`src/rtl/ads42_spi_arbiter.sv`:
```
// ads42_spi_arbiter: round-robin sharing of one ads42_spi_master between two command
// sources, with read-byte routing, an inter-frame gap and a watchdog on o_spi_done.
module ads42_spi_arbiter #(
  parameter int unsigned DATA_WITH   = 16,
  parameter int unsigned RDATA_WITH  = 8,
  parameter int unsigned CNT_WITH    = 8,
  parameter int unsigned GAP_CYC     = 4,
  parameter int unsigned TIMEOUT_CYC = 4096
) (
  input  logic                  sys_clk,
  input  logic                  rst_n,
  input  logic                  i_req0,
  input  logic                  i_req1,
  input  logic [DATA_WITH-1:0]  i_dat0,
  input  logic [DATA_WITH-1:0]  i_dat1,
  input  logic [CNT_WITH-1:0]   i_cnt0,
  input  logic [CNT_WITH-1:0]   i_cnt1,
  output logic                  o_ack0,
  output logic                  o_ack1,
  output logic                  o_done0,
  output logic                  o_done1,
  output logic                  o_err0,
  output logic                  o_err1,
  output logic [RDATA_WITH-1:0] o_rdat0,
  output logic [RDATA_WITH-1:0] o_rdat1,
  output logic                  o_rvalid0,
  output logic                  o_rvalid1,
  output logic                  o_busy,
  output logic [DATA_WITH-1:0]  o_dat_in,
  output logic                  o_opt_start,
  output logic [CNT_WITH-1:0]   o_opt_cnt,
  input  logic [RDATA_WITH-1:0] i_dat_out,
  input  logic                  i_dat_vaild,
  input  logic                  i_spi_done
);

  localparam int unsigned WdW  = (TIMEOUT_CYC > 1) ? $clog2(TIMEOUT_CYC) : 1;
  localparam int unsigned GapW = $clog2(GAP_CYC + 1);
  localparam logic [WdW-1:0]  WdLast  = WdW'(TIMEOUT_CYC - 1);
  localparam logic [GapW-1:0] GapLast = GapW'(GAP_CYC - 1);

  typedef enum logic [1:0] {StIdle, StStart, StBusy, StGap} state_e;

  state_e                state_q, state_d;
  logic                  ptr_q, ptr_d;
  logic                  owner_q, owner_d;
  logic [WdW-1:0]        wd_q, wd_d;
  logic [GapW-1:0]       gap_q, gap_d;
  logic [DATA_WITH-1:0]  dat_in_q, dat_in_d;
  logic [CNT_WITH-1:0]   opt_cnt_q, opt_cnt_d;
  logic                  opt_start_q, opt_start_d;
  logic                  busy_q, busy_d;
  logic [1:0]            ack_q, ack_d;
  logic [1:0]            done_q, done_d;
  logic [1:0]            err_q, err_d;
  logic [1:0]            rvalid_q, rvalid_d;
  logic [RDATA_WITH-1:0] rdat0_q, rdat0_d;
  logic [RDATA_WITH-1:0] rdat1_q, rdat1_d;

  logic       grant1;
  logic [1:0] own_oh;

  // With both requesting, the port that did not win last time goes next.
  assign grant1 = i_req1 && (!i_req0 || !ptr_q);
  assign own_oh = owner_q ? 2'b10 : 2'b01;

  always_comb begin
    state_d     = state_q;
    ptr_d       = ptr_q;
    owner_d     = owner_q;
    wd_d        = wd_q;
    gap_d       = gap_q;
    dat_in_d    = dat_in_q;
    opt_cnt_d   = opt_cnt_q;
    opt_start_d = 1'b0;
    busy_d      = busy_q;
    ack_d       = 2'b00;
    done_d      = 2'b00;
    err_d       = 2'b00;
    rvalid_d    = 2'b00;
    rdat0_d     = rdat0_q;
    rdat1_d     = rdat1_q;
    unique case (state_q)
      StIdle: begin
        if (i_req0 || i_req1) begin
          owner_d   = grant1;
          ptr_d     = grant1;
          dat_in_d  = grant1 ? i_dat1 : i_dat0;
          opt_cnt_d = grant1 ? i_cnt1 : i_cnt0;
          ack_d     = grant1 ? 2'b10 : 2'b01;
          busy_d    = 1'b1;
          state_d   = StStart;
        end
      end
      StStart: begin
        opt_start_d = 1'b1;
        wd_d        = '0;
        state_d     = StBusy;
      end
      StBusy: begin
        if (i_dat_vaild) begin
          rvalid_d = own_oh;
          if (owner_q) rdat1_d = i_dat_out;
          else         rdat0_d = i_dat_out;
        end
        if (i_spi_done) begin
          done_d  = own_oh;
          gap_d   = '0;
          state_d = StGap;
        end else if (wd_q == WdLast) begin
          done_d  = own_oh;
          err_d   = own_oh;
          gap_d   = '0;
          state_d = StGap;
        end else begin
          wd_d = wd_q + 1'b1;
        end
      end
      StGap: begin
        if (gap_q == GapLast) begin
          busy_d  = 1'b0;
          state_d = StIdle;
        end else begin
          gap_d = gap_q + 1'b1;
        end
      end
    endcase
  end

  always_ff @(posedge sys_clk or negedge rst_n) begin
    if (!rst_n) begin
      state_q     <= StIdle;
      ptr_q       <= 1'b1;
      owner_q     <= 1'b0;
      wd_q        <= '0;
      gap_q       <= '0;
      dat_in_q    <= '0;
      opt_cnt_q   <= '0;
      opt_start_q <= 1'b0;
      busy_q      <= 1'b0;
      ack_q       <= 2'b00;
      done_q      <= 2'b00;
      err_q       <= 2'b00;
      rvalid_q    <= 2'b00;
      rdat0_q     <= '0;
      rdat1_q     <= '0;
    end else begin
      state_q     <= state_d;
      ptr_q       <= ptr_d;
      owner_q     <= owner_d;
      wd_q        <= wd_d;
      gap_q       <= gap_d;
      dat_in_q    <= dat_in_d;
      opt_cnt_q   <= opt_cnt_d;
      opt_start_q <= opt_start_d;
      busy_q      <= busy_d;
      ack_q       <= ack_d;
      done_q      <= done_d;
      err_q       <= err_d;
      rvalid_q    <= rvalid_d;
      rdat0_q     <= rdat0_d;
      rdat1_q     <= rdat1_d;
    end
  end

  assign o_ack0      = ack_q[0];
  assign o_ack1      = ack_q[1];
  assign o_done0     = done_q[0];
  assign o_done1     = done_q[1];
  assign o_err0      = err_q[0];
  assign o_err1      = err_q[1];
  assign o_rvalid0   = rvalid_q[0];
  assign o_rvalid1   = rvalid_q[1];
  assign o_rdat0     = rdat0_q;
  assign o_rdat1     = rdat1_q;
  assign o_busy      = busy_q;
  assign o_dat_in    = dat_in_q;
  assign o_opt_start = opt_start_q;
  assign o_opt_cnt   = opt_cnt_q;

endmodule
```
`config.mk`:
```
export PLATFORM = asap7
export DESIGN_NAME = ads42_spi_arbiter
export DESIGN_NICKNAME = d
export VERILOG_FILES = /design/src/rtl/ads42_spi_arbiter.sv
export SDC_FILE = /design/constraint.sdc
export NUM_CORES = 1
export LEC_CHECK = 0
export ABC_AREA = 1
export ABC_CLOCK_PERIOD_IN_PS = 440
export BUFFER_PORTS_ARGS = -buffer_cell BUFx2_ASAP7_75t_R
export CAP_MARGIN = 30
export CELL_PAD_IN_SITES_DETAIL_PLACEMENT = 1
export CELL_PAD_IN_SITES_GLOBAL_PLACEMENT = 1
export CORE_MARGIN = 1.5
export CORE_UTILIZATION = 45
export CORNER = TC
export DETAILED_ROUTE_END_ITERATION = 6
export PLACE_DENSITY = 0.84
export SYNTH_ARGS = -nofsm -noshare
export SYNTH_HDL_FRONTEND = slang
export SYNTH_SLANG_ARGS = --single-unit
export TNS_END_PERCENT = 1
```
`constraint.sdc`:
```
# times in ps, capacitances in fF
create_clock -name sys_clk -period 440 [get_ports sys_clk]
set_clock_uncertainty 10 [all_clocks]
set_input_delay 88 -clock sys_clk [delete_from_list [all_inputs] [get_ports sys_clk]]
set_output_delay 88 -clock sys_clk [all_outputs]
set_load 0.5 [all_outputs]
```
`asap7_excerpts/config.mk`:
```
# Excerpt of asap7/config.mk
# A value set with ?= is a default, which the design's own settings replace.
export DONT_USE_CELLS          = *x1p*_ASAP7* *xp*_ASAP7*
export DONT_USE_CELLS          += SDF* ICG*
export IO_PLACER_H             ?= M4
export IO_PLACER_V             ?= M5
export PLACE_DENSITY ?= 0.60
export MIN_ROUTING_LAYER       ?= M2
export MIN_CLK_ROUTING_LAYER   ?= M4
export MAX_ROUTING_LAYER       ?= M7
```
`asap7_excerpts/tech.lef`:
```
# Excerpt of asap7/lef/asap7_tech_1x_201209.lef
LAYER M1
  TYPE ROUTING ;
  DIRECTION VERTICAL ;
  PITCH 0.036 ;
  WIDTH 0.018 ;
END M1
LAYER M2
  TYPE ROUTING ;
  DIRECTION HORIZONTAL ;
  WIDTH 0.018 ;
  PITCH 0.045 0.036 ;
END M2
LAYER M3
  TYPE ROUTING ;
  DIRECTION VERTICAL ;
  PITCH 0.036 ;
  WIDTH 0.018 ;
END M3
LAYER M4
  TYPE ROUTING ;
  DIRECTION HORIZONTAL ;
  PITCH 0.048 ;
  WIDTH 0.024 ;
END M4
LAYER M5
  TYPE ROUTING ;
  DIRECTION VERTICAL ;
  PITCH 0.048 ;
  WIDTH 0.024 ;
END M5
LAYER M6
  TYPE ROUTING ;
  DIRECTION HORIZONTAL ;
  PITCH 0.064 ;
  WIDTH 0.032 ;
END M6
LAYER M7
  TYPE ROUTING ;
  DIRECTION VERTICAL ;
  PITCH 0.064 ;
  WIDTH 0.032 ;
  TYPE ROUTING ;
  DIRECTION VERTICAL ;
END M7
# Excerpt of asap7/lef/asap7sc7p5t_28_R_1x_220121a.lef
SITE asap7sc7p5t
  CLASS CORE ;
  SIZE 0.054 BY 0.270 ;
END asap7sc7p5t
```
`asap7_excerpts/setRC.tcl`:
```
# Excerpt of asap7/setRC.tcl
# kohm/um and fF/um, for estimates until the routed wires are extracted.
set_layer_rc -layer M2 -resistance 4.62311E-02 -capacitance 1.84542E-01
set_layer_rc -layer M3 -resistance 3.63251E-02 -capacitance 1.53955E-01
set_layer_rc -layer M4 -resistance 2.03083E-02 -capacitance 1.89434E-01
set_layer_rc -layer M5 -resistance 1.93005E-02 -capacitance 1.71593E-01
set_layer_rc -layer M6 -resistance 1.18619E-02 -capacitance 1.76146E-01
set_layer_rc -layer M7 -resistance 1.25311E-02 -capacitance 1.47030E-01
set_wire_rc -signal -resistance 3.23151E-02 -capacitance 1.73323E-01
set_wire_rc -clock -resistance 5.13971E-02 -capacitance 1.44549E-01
```
`asap7_excerpts/cells.lib`:
```
/* Parts of the Liberty data used for synthesis and timing (excerpt, values as in the source). It
   holds, for a selection of cell families, the type with the most total area after synthesis of the
   first run. It also covers part of the worst setup path after synthesis of the first run. Some of
   that path's arcs have their delay table, in full. The other tables are samples, cut to their
   first index points. All files have the units and conditions of the first. Other cells, attributes
   and tables are omitted. */
/* asap7/lib/NLDM/asap7sc7p5t_AO_RVT_TT_nldm_211120.lib.gz */
library (asap7sc7p5t_AO_RVT_TT_nldm_211120) {
  delay_model : table_lookup;
  capacitive_load_unit (1,ff);
  leakage_power_unit : "1pW";
  time_unit : "1ps";
  voltage_unit : "1V";
  nom_temperature : 25;
  nom_voltage : 0.7;
  operating_conditions (PVT_0P7V_25C) {
    process : 1;
    temperature : 25;
    voltage : 0.7;
  }
  cell (AO21x1_ASAP7_75t_R) {
    area : 0.08748;
    leakage_power () {
      value : 121.333;
    }
    pin (Y) {
      direction : output;
      function : "(A1 * A2) + (B)";
      max_capacitance : 46.08;
    }
    pin (A1) {
      direction : input;
      capacitance : 0.556025;
      rise_capacitance : 0.556025;
      fall_capacitance : 0.547479;
    }
    pin (A2) {
      direction : input;
      capacitance : 0.57002;
      rise_capacitance : 0.57002;
      fall_capacitance : 0.56961;
    }
    pin (B) {
      direction : input;
      capacitance : 0.570737;
      rise_capacitance : 0.56451;
      fall_capacitance : 0.570737;
    }
  }
}
/* asap7/lib/NLDM/asap7sc7p5t_INVBUF_RVT_TT_nldm_220122.lib.gz */
library (asap7sc7p5t_INVBUF_RVT_TT_nldm_211120) {
  lu_table_template (delay_template_7x7_x1) {
    variable_1 : input_net_transition;
    variable_2 : total_output_net_capacitance;
  }
  cell (INVx4_ASAP7_75t_R) {
    area : 0.08748;
    pin (Y) {
      direction : output;
      function : "!A";
      max_capacitance : 184.32;
      timing () {
        related_pin : "A";
        timing_sense : negative_unate;
        timing_type : combinational;
        cell_fall (delay_template_7x7_x1) {
          index_1 ("5, 10, 20, 40, 80, 160, 320");
          index_2 ("2.88, 5.76, 11.52, 23.04, 46.08, 92.16, 184.32");
          values ( \
            "5.77387, 8.1719, 12.8876, 22.3056, 41.0858, 78.6737, 153.832", \
            "7.3937, 9.92727, 14.6436, 24.0479, 42.7903, 80.4096, 155.504", \
            "9.68742, 13.0611, 18.2537, 27.7135, 46.4989, 84.037, 159.265", \
            "12.6876, 17.405, 24.3913, 34.9901, 53.5655, 91.2315, 166.59", \
            "16.5167, 23.0462, 32.7445, 46.9008, 68.0923, 105.41, 180.271", \
            "21.3209, 30.2569, 43.6063, 62.9161, 92.1205, 134.655, 209.699", \
            "26.8802, 39.1896, 57.7266, 84.6504, 124.323, 182.389, 268.219" \
          );
        }
      }
    }
    pin (A) {
      direction : input;
      capacitance : 2.33645;
      rise_capacitance : 2.3361;
      fall_capacitance : 2.33645;
    }
  }
}
/* asap7/lib/NLDM/asap7sc7p5t_SEQ_RVT_TT_nldm_220123.lib */
library (asap7sc7p5t_SEQ_RVT_TT_nldm_220123) {
  power_lut_template (passive_power_template_7x1) {
    variable_1 : input_transition_time;
  }
  cell (DFFASRHQNx1_ASAP7_75t_R) {
    area : 0.37908;
    leakage_power () {
      value : 288.555;
    }
    pin (QN) {
      direction : output;
      function : "IQN";
      max_capacitance : 46.08;
    }
    pin (CLK) {
      direction : input;
      capacitance : 0.462899;
      rise_capacitance : 0.462899;
      fall_capacitance : 0.461096;
      internal_power () {
        when : "(!D * !RESETN * !SETN * !QN)";
        rise_power (passive_power_template_7x1) {
          index_1 ("5, 10");
          values ( \
            "0.267014, 0.264108" \
          );
        }
      }
    }
    pin (D) {
      direction : input;
      capacitance : 0.561679;
      rise_capacitance : 0.561679;
      fall_capacitance : 0.558755;
    }
    pin (RESETN) {
      direction : input;
      capacitance : 0.73979;
      rise_capacitance : 0.73979;
      fall_capacitance : 0.737324;
    }
    pin (SETN) {
      direction : input;
      capacitance : 1.07945;
      rise_capacitance : 1.07724;
      fall_capacitance : 1.07945;
    }
    ff (IQN,IQNN) {
      clear : "!SETN";
      clocked_on : "CLK";
      next_state : "!D";
      preset : "!RESETN";
    }
  }
}
/* asap7/lib/NLDM/asap7sc7p5t_SIMPLE_RVT_TT_nldm_211120.lib.gz */
library (asap7sc7p5t_SIMPLE_RVT_TT_nldm_211120) {
  lu_table_template (delay_template_7x7_x1) {
    variable_1 : input_net_transition;
    variable_2 : total_output_net_capacitance;
  }
  cell (NOR2x1_ASAP7_75t_R) {
    area : 0.08748;
    leakage_power () {
      value : 82.0628;
    }
    pin (Y) {
      direction : output;
      function : "(!A * !B)";
      max_capacitance : 46.08;
    }
    pin (A) {
      direction : input;
      capacitance : 1.00136;
      rise_capacitance : 0.963743;
      fall_capacitance : 1.00136;
    }
    pin (B) {
      direction : input;
      capacitance : 1.01718;
      rise_capacitance : 1.01718;
      fall_capacitance : 1.01471;
    }
  }
  cell (NOR2x2_ASAP7_75t_R) {
    area : 0.1458;
    pin (Y) {
      direction : output;
      function : "(!A * !B)";
      max_capacitance : 92.16;
      timing () {
        related_pin : "A";
        timing_sense : negative_unate;
        timing_type : combinational;
        cell_rise (delay_template_7x7_x1) {
          index_1 ("5, 10, 20, 40, 80, 160, 320");
          index_2 ("1.44, 2.88, 5.76, 11.52, 23.04, 46.08, 92.16");
          values ( \
            "9.42473, 12.3153, 18.0024, 29.2776, 51.7681, 96.7169, 186.599", \
            "10.9319, 13.8412, 19.5567, 30.8409, 53.3391, 98.3042, 188.183", \
            "13.3093, 16.5588, 22.3175, 33.6461, 56.1678, 101.148, 191.059", \
            "16.4824, 20.3832, 27.1956, 38.9716, 61.5099, 106.616, 196.553", \
            "20.5685, 25.7308, 34.2541, 48.2989, 72.3096, 117.356, 207.345", \
            "25.0246, 32.1889, 43.6669, 61.4673, 90.4907, 138.681, 228.939", \
            "29.5983, 39.4457, 55.1439, 79.2723, 115.73, 174.693, 270.315" \
          );
        }
      }
    }
    pin (A) {
      direction : input;
      capacitance : 1.93079;
      rise_capacitance : 1.86264;
      fall_capacitance : 1.93079;
    }
    pin (B) {
      direction : input;
      capacitance : 2.05083;
      rise_capacitance : 2.05083;
      fall_capacitance : 2.04352;
    }
  }
}
```
== Word level (Yosys, flattened, before mapping) ==
Index checks and enable logic that the tools add are counted.
Storage, ports and cells
  flip-flop bits (word level): 69
  memories: 0
  memory bits (read-only): 0
  word-level logic and storage cells: 74
  memory bits (writable): 0
  latch bits: 0
Operators by class
  order comparisons: 0
  $mul: 0
  bitwise logic cells: 1
  add/sub/neg operators: 2
  shifts and indexed selects: 0
  reductions and logical operators: 16
  divide/modulo/power cells: 0
  muxes and demuxes: 29
  equal/unequal tests: 11
Operators with widths (count)
  2-bit two-way mux: 15
  12-bit two-way mux: 2
  12-bit case mux with 2 select lines: 1
  3-bit AND reduction: 6
  16-bit two-way mux: 1
  12-bit by 1-bit adder with 12-bit output (second input constant): 1
  12-bit equality test (second input constant): 1
  2-bit != test (second input constant): 5
  3-bit two-way mux: 3
  8-bit two-way mux: 1
  2-bit case mux with 4 select lines: 1
  3-bit case mux with 2 select lines: 1
  2-bit nonzero test: 3
  2-bit equality test (second input constant): 2
  3-bit by 1-bit adder with 3-bit output (second input constant): 1
  3-bit by 2-bit equality test with 1-bit output (second input constant): 1
  1-bit two-way mux: 3
  3-bit != test (second input constant): 1
  2-bit by 1-bit equality test with 1-bit output (second input constant): 1
  1-bit logical NOT: 2
  2-bit logical NOT: 1
  1-bit logical OR: 2
  1-bit case mux with 2 select lines: 1
  2-bit AND reduction: 1
  2 further kinds: 2

== Depth between registers and ports, before layout ==
Gate-level depths: netlist of the first run.
  depth in word-level cells: 6
  gate-level depth with buffers: 9

== Least setup slack after synthesis of the first run ==
No wires, ideal clock.
  path kind: flip-flop to flip-flop
  from: register wd_q[0]
  to: register wd_q[2]
  setup time: 28.6 ps
  data required time: 401.4 ps
  arrival: 238.6 ps
  stages on the path, launching flop included: 8
  path buffers: 0
  setup slack: 162.8 ps
  cell sequence: DFFASRHQNx1 > NOR2x2 > NAND2x2 > NOR2x2 > NAND2x2 > AOI21x1 > INVx4 > OAI21x1
Between the ends
  word-level cells in the longest chain between the ends: 4
Ends and longest elaborated chain
  start: declaration: RTL line 47  | logic [WdW-1:0] wd_q, wd_d;
  start signal: assignment: RTL line 151  | wd_q <= wd_d;
  12-bit by 1-bit adder with 12-bit output: RTL line 116  | wd_d = wd_q + 1'b1;
  12-bit two-way mux: RTL line 110  | end else if (wd_q == WdLast) begin
  12-bit two-way mux: RTL line 106  | if (i_spi_done) begin
  12-bit case mux with 2 select lines: RTL line 83  | unique case (state_q)
Parallel ways exist; a longest one is shown, timed or not. The select of a mux whose other input is x is not followed.
A chain may end at the register's enable or synchronous reset.

== Worst setup path after layout of the first run ==
  from: register state_q[0]
  to: register rdat0_q[3], in the netlist o_rdat0[3]
Between the ends
  word-level cells in the longest chain between the ends: 2
Ends and longest elaborated chain
  start: declaration: RTL line 44  | state_e state_q, state_d;
  start signal: assignment: RTL line 132  | state_q <= StIdle;
  start signal: assignment: RTL line 148  | state_q <= state_d;
  2-bit equality test: RTL line 83
  3-bit AND reduction (no line)
  end signal: assignment: RTL line 161  | rdat0_q <= rdat0_d;
  end: declaration: RTL line 57  | logic [RDATA_WITH-1:0] rdat0_q, rdat0_d;
No other way between the ends.

== Cells and area after synthesis of the first run, for the excerpt's cell types ==
Cells by type
  DFFASRHQNx1: count 69, area of all instances 26.157 um2
  NOR2x1: count 51, area of all instances 4.461 um2
  AO21x1: count 46, area of all instances 4.024 um2
  NOR2x2: count 3, area of all instances 0.437 um2
  INVx4: count 2, area of all instances 0.175 um2
  types not in the excerpt (22): count 194, area of all instances 16.592 um2
  total: count 365, area of all instances 51.846 um2

== Slew, load and delay along the worst setup path after synthesis of the first run ==
No wires, ideal clock.
Start of the path
  path kind: flip-flop to flip-flop
  clock arrival at the launching flip-flop: 0.0 ps
Arc by arc
  DFFASRHQNx1: arc CLK->QN, edges rise->fall, input transition 0.0 ps, fanout 4, load capacitance 4.36 fF, cell delay 72.4 ps, output arrival 72.4 ps
  NOR2x2: arc A->Y, edges fall->rise, input transition 47.6 ps, fanout 4, load capacitance 4.31 fF, cell delay 24.9 ps, output arrival 97.3 ps
  NAND2x2: arc A->Y, edges rise->fall, input transition 31.8 ps, fanout 5, load capacitance 5.40 fF, cell delay 19.2 ps, output arrival 116.6 ps
  NOR2x2: arc A->Y, edges fall->rise, input transition 25.3 ps, fanout 7, load capacitance 6.54 fF, cell delay 25.1 ps, output arrival 141.7 ps
  NAND2x2: arc B->Y, edges rise->fall, input transition 35.3 ps, fanout 1, load capacitance 0.96 fF, cell delay 11.2 ps, output arrival 152.9 ps
  AOI21x1: arc A2->Y, edges fall->rise, input transition 12.6 ps, fanout 9, load capacitance 10.21 fF, cell delay 49.2 ps, output arrival 202.1 ps
  INVx4: arc A->Y, edges rise->fall, input transition 94.4 ps, fanout 5, load capacitance 4.76 fF, cell delay 21.9 ps, output arrival 224.0 ps
  OAI21x1: arc A2->Y, edges fall->rise, input transition 26.1 ps, fanout 1, load capacitance 0.56 fF, cell delay 14.5 ps, output arrival 238.6 ps
End of the path
  arrival: 238.6 ps
  data required time: 401.4 ps
  setup slack: 162.8 ps

==> Flow_metrics.wiki, run 1 <==
{| class="wikitable"
! Metric !! Value
|-
| Final layout net count || ~610
|-
| Latest clock arrival within the worst-skew pair || 61 ps
|-
| Share of synthesized area occupied by flip-flops and latches || approximately half
|-
| Number of clock buffers inserted by TritonCTS || 9
|-
| Violation count after the first detailed-route iteration || 55
|-
| Yosys Warn Count || 1
|-
| Top cell by count, worst path || NOR2x1
|-
| Hold_ws || 32.4 ps
|-
| Area of the core || 113 sq um
|-
| Average wire per cell in the routed design || 1.81 um
|-
| Width of the chip || ~14 um
|-
| Gr usage total || 7.44%
|-
| Endpoints failing setup || 0
|-
| Max stage delay on crit path || between 90 and 100 ps
|-
| CP max stage cell || AND3x1
|-
| Number of antenna repair diodes || 0
|-
| Total design power || between 0.0008 and 0.0009 W
|-
| Peak supply drop || ~4800 uV
|-
| Least-Margin Pin Slew || 180 ps
|-
| Critical path arrival || 352 ps
|-
| Placer Congestion || ~0.54
|-
| Grt ovf || 0
|-
| Floorplan die height || approximately 14 um
|-
| CTS resizes || 0
|-
| Data required, critical path || 486 ps
|-
| Final routed DRC violation total || 0
|-
| Worst path setup slack after routing || roughly 130 ps
|-
| Core Rows || 39
|-
| Mean Syn Cell Area || 0.142 sq um
|-
| Most frequent cells in the layout || BUFx2, INVx1, DFFASRHQNx1, TIEHIx1, NOR2x1
|-
| Fmax || 3280 MHz
|-
| Status || complete, no violations
|-
| Setup total negative slack || 0 ps
|-
| Number of clock sinks || just under 70
|-
| Via total after detailed routing || 3693
|-
| Filler cell count in the final layout || 889
|-
| Wire length of the first global-routing pass || 1830 um
|-
| Crit-path cells || INVx1, NOR2x1, AND3x1, NOR2x1, AO21x1
|-
| Worst Setup Slack post-DPL || 136 ps
|-
| Proportion of layout cells with a drive suffix above 1 || 29.3%
|-
| Minimum setup slack among reg-to-reg paths || 135 ps
|-
| Count of hold-fix buffers inserted at cts || 0
|-
| Area overhead of the layout relative to synthesis || 25.7%
|-
| Top_reg_cell synth || DFFASRHQNx1
|-
| Share of the clock period used by the worst path || 69.4%
|-
| Buffering stage count on the worst path with inverters included || 1
|-
| Count of mapped cells out of synthesis || between 300 and 400
|-
| Pwr dens || around 13000 nW/um^2
|-
| Count of pins on the block boundary || 112
|-
| Max_cap viols || 0
|-
| Worst rel slew slack || 43.7%
|-
| RSZ-0062 raised after global routing || no
|-
| Clock Pin Slew Worst Setup and Hold Paths || 22 ps
|-
| Residual antenna-violating net count after detailed routing || 0
|-
| I/O Buffers || 111
|-
| Number of buffers between clock root and the deepest sink || 2
|-
| Synth Register Bits || 69
|-
| Pre-Repair DR Iteration Count || 3
|-
| Kind of launch point of the worst setup path || flip-flop
|-
| CTS H-Tree Depth || 3
|-
| Hold violation total from the final report || 0
|-
| Root Buffer Master || BUFx4
|-
| Crit end category || flip-flop
|-
| Critical path fanouts, max || 17
|-
| Async SR Flop Fraction || 100%
|-
| Post-CTS setup-driven buffer insertion count || 0
|-
| Via count of the first global-routing pass || ~3700
|-
| Count of pins over their slew limit || 0
|-
| Detailed-placement wirelength estimate || just over 900 um
|-
| Initial Utilization || 46.0%
|-
| Overall routed net length || 1140 um
|-
| Leakage dissipation || 41.5 nW
|-
| Pin count of the biggest net entering global routing || 41
|-
| HP Class || input pin to flip-flop
|-
| Via count normalized by instance count || between 5 and 6
|-
| TritonCTS clock tree || built
|-
| Die area || about 190 sq um
|-
| Number of distinct library cells after synthesis || 27
|-
| Critical setup path kind || flip-flop to flip-flop
|-
| Final critical delay including setup and external delays || 305 ps
|-
| Most common library cell in the layout ignoring fill and taps || BUFx2
|-
| Summed instance area of the synthesized netlist || 51.8 sq um
|-
| Dominant delay contributor by cell family on the critical path || simple AND/OR/NAND/NOR gates
|}
-- path summary, 6_finish.rpt --
kind | startpoint | to | cells past startpoint
max | state_q[0] | o_rdat0[3] | 5
min | i_cnt0[6] | o_opt_cnt[6] | 3
max reg2reg | state_q[0] | o_rdat0[3] | 5
min reg2reg | gap_q[2] | gap_q[2] | 1
max in group asynchronous | rst_n | o_rdat0[7] | 2
min in group asynchronous | rst_n | o_dat_in[1] | 1
-- state kept, by name, summed over array words and instances (netlist names), 2 cells and up --
signal	cells
err_q	2
o_rdat0	8
o_opt_cnt	8
gap_q	3
done_q	2
rvalid_q	2
wd_q	12
o_rdat1	8
ack_q	2
state_q	2
o_dat_in	16
-- logic make-up (layout without fill, tap and decap cells) --
logic type | after synthesis | count (layout) | synth area share [%]
compound gates | 102 | 102 | 20.4
xor+xnor | 3 | 3 | 0.928
buf+inv | 97 | 213 | 11.4
flops | 69 | 69 | 50.4
other cells | 1 | 69 | 0.0844
simple gates | 93 | 93 | 16.8
-- tightest hold or removal path, cell delays in order --
cell     delay [ps]
BUFx2            15
INVx1             8
OAI21x1           8
-- area by class of cell --
class | instances | area [sq um] | area share (%)
clock buffer | 12 | 1.47 | 2.26
clock inverter | 3 | 0.219 | 0.335
inverter | 85 | 3.97 | 6.08
multi-input combinational | 198 | 19.8 | 30.3
sequential | 69 | 26.2 | 40.1
tap | 78 | 2.27 | 3.49
tie | 69 | 3.02 | 4.63
timing repair buffer | 113 | 8.33 | 12.8
-- power by group --
part / leakage, nW / internal (W) / total, W / switching (W)
logic: 28.1 / 0.000197 / 0.000397 / 0.000201
clock network: 2.09 / 0.0000640 / 0.000129 / 0.0000647
registers: 11.3 / 0.000267 / 0.000324 / 0.0000566
total: 41.5 / 0.000528 / 0.000850 / 0.000322
-- synth_stat cells (2+ instances only) --
cell	count	area share [%]
NAND2x2	3	0.84
NOR2x2	3	0.84
BUFx12f	2	1.0
AOI22x1	7	2.0
BUFx6f	9	2.5
NOR2x1	51	8.6
AO21x2	10	2.0
INVx4	2	0.34
AND3x1	6	1.0
AND2x2	3	0.51
OAI21x1	24	5.4
NAND2x1	16	2.7
DFFASRHQNx1	69	50
OR3x1	7	1.2
AOI21x1	11	2.5
AO21x1	46	7.8
INVx1	81	6.8
XOR2x2	3	0.93
OA21x2	4	0.79
-- per-stage QoR --
| step | instance area [sq um] | util, % | std cells |
|---|---|---|---|
| 4_1_cts | 65.2 | 57.9 | 627 |
| 5_1_grt | 65.2 | 57.9 | 627 |
| 6_report | 65.2 | 57.9 | 627 |
| 2_1_floorplan | 54.8 | - | 433 |
| 3_5_place_dp | 63.5 | 56.4 | 612 |
| 3_3_place_gp | 63.5 | 56.4 | 612 |
-- routing by layer --
metal  wire length, um  global-route usage, %  vias to the layer above  share of wire [%]
M1                   -                      -                     1414                  -
M2                 437                   16.2                     1991                 38
M3                 525                   14.1                      219                 46
M4                  95                   2.60                       69                8.4
M5                  78                   3.85                        0                6.9
M6                   0                      0                        0                  0
M7                   0                      0                        -                  0
Note: power is estimated with default switching activity, not from simulation.
==> run 2: changes to the inputs <==
ABC_CLOCK_PERIOD_IN_PS = 311   (was 440)
CORE_UTILIZATION = 42   (was 45)
PLACE_DENSITY = 0.79   (was 0.84)
clock period = 311 ps   (was 440 ps; I/O delays follow)
==> run 2 against run 1 <==
Compared with the run above: via count fell by 3.5%; count of clock-buffer cells in the layout did not move; die area rose by 5.6%; combinational power rose by 44%; final area rose by 1.5%; largest cell class unchanged; flip-flop and latch count did not move; global-route usage fell by 0.49 points; sequential share of layout area fell by 0.58 points; first-iteration DRC count rose by 5.5%.
==> Flow_metrics.wiki, run 2 (synthesis gave the netlist of run 1 again) <==
{| class="wikitable"
! Metric !! Value
|-
| Status || complete, no violations
|-
| Pre-Repair DR Iteration Count || 4 (+1)
|-
| Detailed-placement wirelength estimate || 862 um (-5.2%)
|-
| Net switching component of the power || 0.000457 W (+42%)
|-
| Placed cell count || 621 (+1.5%)
|-
| Critical path fanouts, max || 9 (-8)
|-
| Count of pins over their slew limit || 0 (unchanged)
|-
| Peak supply drop || 9420 uV (+96%)
|-
| Hold path startpoint || i_cnt0[1]
|-
| CTS H-Tree Depth || 3 (unchanged)
|-
| Most common library cell in the layout ignoring fill and taps || BUFx2
|-
| Relative contribution of combinational cells to total power || 46.8% (about the same)
|-
| Cell internal pwr || 0.000762 W (+44%)
|-
| Kind of launch point of the worst setup path || flip-flop
|-
| Data required, critical path || 345 ps (-141 ps)
|-
| Via total after detailed routing || 3563 (-3.5%)
|-
| Routed M2 length || 431 um (-1.4%)
|-
| Placer Congestion || 0.535 (-0.13%)
|-
| Filler cell count in the final layout || 890 (+0.11%)
|-
| Final core occ || 55.3% (-2.6 points)
|-
| Endpoints failing setup || 0 (unchanged)
|-
| Worst r2r dst || wd_q[3]
|-
| Residual antenna-violating net count after detailed routing || 0 (unchanged)
|-
| TritonCTS clock tree || built
|-
| Proportion of layout cells with a drive suffix above 1 || 30.5% (+1.1 points)
|-
| I/O Buffers || 111 (unchanged)
|-
| HP Class || input pin to flip-flop
|-
| Fmax || 3440 MHz (+5.0%)
|-
| Switch share || 37.5% (-0.39 points)
|-
| Die area || 199 sq um (+5.6%)
|-
| Worst rel slew slack || 65.9% (+22 points)
|-
| Wire length on M4 || 88 um (-7.4%)
|-
| Overall routed net length || 1090 um (-4.0%)
|-
| Width of the chip || 14.1 um (+2.7%)
|-
| Number of antenna repair diodes || 0 (unchanged)
|-
| Final routed DRC violation total || 0 (unchanged)
|-
| RSZ-0062 raised after global routing || no
|-
| Number of clock buffers inserted by TritonCTS || 9 (unchanged)
|-
| Core Rows || 40 (+2.6%)
|-
| Number of clock sinks || 69 (unchanged)
|-
| Wire length of the first global-routing pass || 1780 um (-3.0%)
|-
| Final layout net count || 615 (+1.3%)
|-
| Critical setup path kind || flip-flop to flip-flop
|-
| Area of the core || 120 sq um (+6.2%)
|-
| Latest clock arrival within the worst-skew pair || 62 ps (about the same)
|-
| Most frequent cells in the layout || BUFx2, INVx1, DFFASRHQNx1, TIEHIx1, NOR2x1
|-
| Critical path arrival || 325 ps (-27 ps)
|-
| Via count of the first global-routing pass || 3684 (+0.11%)
|-
| Area overhead of the layout relative to synthesis || 27.6%
|-
| Number of buffers between clock root and the deepest sink || 2 (unchanged)
|-
| Crit end category || flip-flop
|-
| Sequential power share || 37.2% (-0.9 points)
|-
| Share of the clock period used by the worst path || 93.5% (+24 points)
|-
| Post-route insts no fill || 638 (+1.8%)
|-
| Count of pins on the block boundary || 112 (unchanged)
|-
| Violation count after the first detailed-route iteration || 58 (+5.5%)
|-
| Pwr dens || 18400 nW/um^2 (+41%)
|-
| Reg2reg start || wd_q[1]
|-
| Average wire per cell in the routed design || 1.71 um (-5.7%)
|-
| Initial Utilization || 43.4% (-2.7 points)
|-
| Post-CTS setup-driven buffer insertion count || 0 (unchanged)
|-
| Floorplan die height || 14.1 um (+2.7%)
|-
| Final critical delay including setup and external delays || 291 ps (-14.6 ps)
|-
| Worst Setup Slack post-DPL || 15.8 ps (-120 ps)
|-
| Worst path setup slack after routing || 20.3 ps (-114 ps)
|-
| Root Buffer Master || BUFx4
|-
| Least-Margin Pin Slew || 109 ps (-70.8 ps)
|-
| Leakage dissipation || 43.1 nW (+3.8%)
|-
| Hold violation total from the final report || 0 (unchanged)
|-
| Routed wire length on M3 || 487 um (-7.2%)
|-
| Setup total negative slack || 0 ps (unchanged)
|-
| Gr usage total || 6.94% (-0.49 points)
|-
| Logic depth of the worst register-to-register path || 7 (+2)
|-
| Total design power || 0.00122 W (+44%)
|-
| Clock power share || 16.1% (+1.0 points)
|-
| Hold EP || o_opt_cnt[1]
|-
| Clock Pin Slew Worst Setup and Hold Paths || 23 ps (about the same)
|-
| Minimum setup slack among reg-to-reg paths || 20 ps (-114 ps)
|-
| Grt ovf || 0 (unchanged)
|-
| Pin count of the biggest net entering global routing || 51 (+24%)
|-
| Via count normalized by instance count || 5.58 (-5.2%)
|-
| Max_cap viols || 0 (unchanged)
|-
| Worst Hold Depth || 3 (unchanged)
|-
| Flip-flop count of the largest register after layout || 16 (unchanged)
|}
==> run 2: metrics by stage <==
stage	instance area [sq um]	hold WS, ps
final	66.1	4.12
after global routing	66.1	0.805
after CTS	66.1	2.64
after detailed placement	64.2	45.6
after global placement	64.2	46.0
after floorplan	54.8	25.5
==> run 2: per-layer routing <==
| layer | track usage, % | up-vias |
|---|---|---|
| M4 | 2.87 | 74 |
| M2 | 15.0 | 1866 |
| M1 | - | 1431 |
| M5 | 3.72 | 2 |
| M7 | 0 | - |
| M6 | 0 | 0 |
| M3 | 12.8 | 190 |
==> run 2: worst max-delay path by stage <==
stage | to | slack, ps | start
after CTS | wd_q[2] | 17 | wd_q[1]
after detailed placement | wd_q[2] | 16 | wd_q[1]
after floorplan | wd_q[2] | 34 | wd_q[0]
final | wd_q[3] | 20 | wd_q[1]
after global placement | wd_q[2] | 20 | wd_q[1]
after global routing | wd_q[2] | 5 | wd_q[1]
==> run 2: power groups by stage <==
| stage | clock network [W] | registers, W | logic [W] |
|---|---|---|---|
| 2_1_floorplan | 0 | 0.000446 | 0.000457 |
| 3_3_place_gp | 0 | 0.000460 | 0.000571 |
| 3_5_place_dp | 0 | 0.000462 | 0.000579 |
| 4_1_cts | 0.000199 | 0.000455 | 0.000581 |
| 5_1_grt | 0.000208 | 0.000461 | 0.000608 |
| 6_report | 0.000196 | 0.000453 | 0.000571 |
==> run 2: final cells by class <==
class                      count  area, sq um  share of cell area (%)
inverter                      85         3.97                    6.00
multi-input combinational    198         19.8                    29.9
clock buffer                  12         1.53                    2.31
clock inverter                 4        0.321                   0.485
sequential                    69         26.2                    39.5
timing repair buffer         121         9.07                    13.7
tie                           69         3.02                    4.56
tap                           80         2.33                    3.53
==> run 2: critical path, stage by stage, from the launching register on <==
cell and delay [ps]:
DFFASRHQNx1 80, NOR2x2 27, NAND2x2 21, NOR2x2 27, NAND2x2 12, AOI21x1 53, INVx4 24, OAI21x1 16
==> run 2: what timing repair did <==
item	CTS	global route
hold buffers	1	0
hold endpoints to repair	18	0
gates resized for setup	0	0
==> run 3: changes to the inputs <==
ABC_CLOCK_PERIOD_IN_PS = 300   (was 311)
SLEW_MARGIN = 20   (was not set)
clock period = 300 ps   (was 311 ps; I/O delays follow)
==> run 3 against run 2 <==
Compared with the run above: utilization increased by 0.76 points; register-to-register slack improved by 4 ps; total power increased by 5.6%; sequential share of layout area decreased by 0.53 points; maximum frequency increased by 5.5%; flip-flop and latch count unchanged; critical path type unchanged.
==> Flow_metrics.wiki, run 3 (synthesis gave the netlist of run 1 again) <==
{| class="wikitable"
! Metric !! Value
|-
| Number of clock sinks || 69 (unchanged)
|-
| Count of pins over their slew limit || 0 (unchanged)
|-
| Width of the chip || 14.1 um (unchanged)
|-
| Number of antenna repair diodes || 0 (unchanged)
|-
| Grt ovf || 0 (unchanged)
|-
| Via total after detailed routing || 3730 (+4.7%)
|-
| Clock Pin Slew Worst Setup and Hold Paths || 23 ps (about the same)
|-
| Violation count after the first detailed-route iteration || 50 (-14%)
|-
| Crit-path cells || INVx1, NOR2x1, INVx1, OAI21x1, NOR2x1, NOR2x1
|-
| Worst rel slew slack || 61.0% (-4.9 points)
|-
| HP Class || input pin to async pin
|-
| Final layout net count || 624 (+1.5%)
|-
| Post-route insts no fill || 647 (+1.4%)
|-
| Count of pins on the block boundary || 112 (unchanged)
|-
| Final cell area excluding filler cells || 67.1 sq um (+1.4%)
|-
| Pin count of the biggest net entering global routing || 28 (-45%)
|-
| Via count of the first global-routing pass || 3868 (+5.0%)
|-
| Most frequent cells in the layout || BUFx2, INVx1, DFFASRHQNx1, TIEHIx1, NOR2x1
|-
| Flip-flop count of the largest register after layout || 16 (unchanged)
|-
| Final routed DRC violation total || 0 (unchanged)
|-
| Critical setup path kind || flip-flop to flip-flop
|-
| Detailed-placement wirelength estimate || 891 um (+3.3%)
|-
| Max stage delay on crit path || 90 ps (+10 ps)
|-
| Wire length on M4 || 92 um (+4.5%)
|-
| Root Buffer Master || BUFx4
|-
| Overall routed net length || 1140 um (+4.8%)
|-
| Via count normalized by instance count || 5.77 (+3.2%)
|-
| Die area || 199 sq um (unchanged)
|-
| Crit end category || flip-flop
|-
| Area of the core || 120 sq um (unchanged)
|-
| Critical path arrival || 309 ps (-16 ps)
|-
| Status || complete, no violations
|-
| CTS resizes || 0 (unchanged)
|-
| Latest clock arrival within the worst-skew pair || 63 ps (about the same)
|-
| Peak supply drop || 7420 uV (-21%)
|-
| Data required, critical path || 334 ps (-12 ps)
|-
| Number of buffers between clock root and the deepest sink || 2 (unchanged)
|-
| Routed wire length on M3 || 543 um (+11%)
|-
| Residual antenna-violating net count after detailed routing || 0 (unchanged)
|-
| Gr usage total || 7.16% (+0.22 points)
|-
| Most common library cell in the layout ignoring fill and taps || BUFx2
|-
| Initial Utilization || 43.4% (unchanged)
|-
| CP max stage cell || DFFASRHQNx1
|-
| Leakage dissipation || 44.6 nW (+3.4%)
|-
| Proportion of layout cells with a drive suffix above 1 || 31.6% (+1.1 points)
|-
| Hold_ws || 1.56 ps (-2.55 ps)
|-
| Placed standard-cell area || 64.8 sq um (+0.95%)
|-
| CTS H-Tree Depth || 3 (unchanged)
|-
| Final critical delay including setup and external delays || 276 ps (-15.2 ps)
|-
| Endpoints failing setup || 0 (unchanged)
|-
| Routed M2 length || 426 um (-1.2%)
|-
| Core Rows || 40 (unchanged)
|-
| Wire length of the first global-routing pass || 1820 um (+2.6%)
|-
| Setup total negative slack || 0 ps (unchanged)
|-
| Kind of launch point of the worst setup path || flip-flop
|-
| Floorplan die height || 14.1 um (unchanged)
|-
| Area overhead of the layout relative to synthesis || 29.3%
|-
| Hold violation total from the final report || 0 (unchanged)
|-
| Pre-Repair DR Iteration Count || 2 (-2)
|-
| Pwr dens || 19200 nW/um^2 (+4.2%)
|-
| Max_cap viols || 0 (unchanged)
|-
| TritonCTS clock tree || built
|-
| Filler cell count in the final layout || 931 (+4.6%)
|-
| Top cell by count, worst path || NOR2x1
|-
| Placed cell count || 628 (+1.1%)
|-
| Critical path fanouts, max || 7 (-2)
|-
| Number of clock buffers inserted by TritonCTS || 9 (unchanged)
|-
| RSZ-0062 raised after global routing || no
|-
| Share of the clock period used by the worst path || 91.8% (-1.6 points)
|-
| Least-Margin Pin Slew || 125 ps (+15.5 ps)
|-
| Placer Congestion || 0.527 (-1.5%)
|-
| I/O Buffers || 111 (unchanged)
|-
| Average wire per cell in the routed design || 1.77 um (+3.3%)
|-
| Final core occ || 56.1% (+0.76 points)
|-
| Fmax || 3630 MHz (+5.5%)
|}
==> run 3: cell types whose count changed in the layout (fill, tap and decap cells not counted) <==
cell and delta:
BUFx3 +6, BUFx6f +2, INVx5 +1, INVx4 -1
INVx3 -1, BUFx2 +2
==> run 3: cell type report <==
type                            instances  area (sq um)  share of cell area (%)
Clock buffer                           13          1.74                    2.59
Clock inverter                          3         0.262                   0.391
Inverter                               85          3.97                    5.91
Multi-Input combinational cell        198          19.8                    29.5
Sequential cell                        69          26.2                    39.0
Tap cell                               80          2.33                    3.48
Tie cell                               69          3.02                    4.50
Timing Repair Buffer                  130          9.83                    14.7
==> run 3: metrics by stage <==
step                worst slack (ps)  total power, W
finish                          24.5         0.00129
global route                    9.38         0.00135
CTS                             25.3         0.00130
detailed placement              25.2         0.00109
global placement                34.4         0.00108
floorplan                       22.8        0.000936
==> run 3: layer usage <==
metal	track usage [%]	up-vias
M4	2.77	71
M3	14.2	188
M2	14.7	2020
M5	3.52	2
M1	-	1449
M7	0	-
M6	0	0
==> run 3: worst paths after layout <==
check / from / endpoint / slack, ps / cells after the start
worst max-delay path: state_q[0] / gap_q[0] / 24 / 6
worst min-delay path: rst_n / o_dat_in[10] / 2 / 1
worst max register to register: state_q[0] / gap_q[0] / 24 / 6
worst min register to register: gap_q[2] / gap_q[2] / 45 / 1
max in group asynchronous: rst_n / o_rdat0[5] / 191 / 2
min in group sys_clk: i_dat0[14] / o_dat_in[14] / 4 / 3
==> run 3: timing repair <==
| item | 4_1_cts | 5_1_grt |
|---|---|---|
| hold buffers | 0 | 3 |
| setup buffers | 0 | 0 |
| hold endpoints to repair | 0 | 3 |
==> run 3: where the power goes <==
part	leakage, nW	internal [W]	switching, W
clock network	2.61	0.000114	0.000100
registers	11.3	0.000391	0.0000781
logic	30.7	0.000306	0.000298
==> run 3: critical path: cells and delay by family, from the launching register on <==
kind / cells / cell delay [ps]
AO/OA/AOI/OAI: 1 / 35
flip-flops: 1 / 90
AND/OR/NAND/NOR: 3 / 62
buffers and inverters: 2 / 58
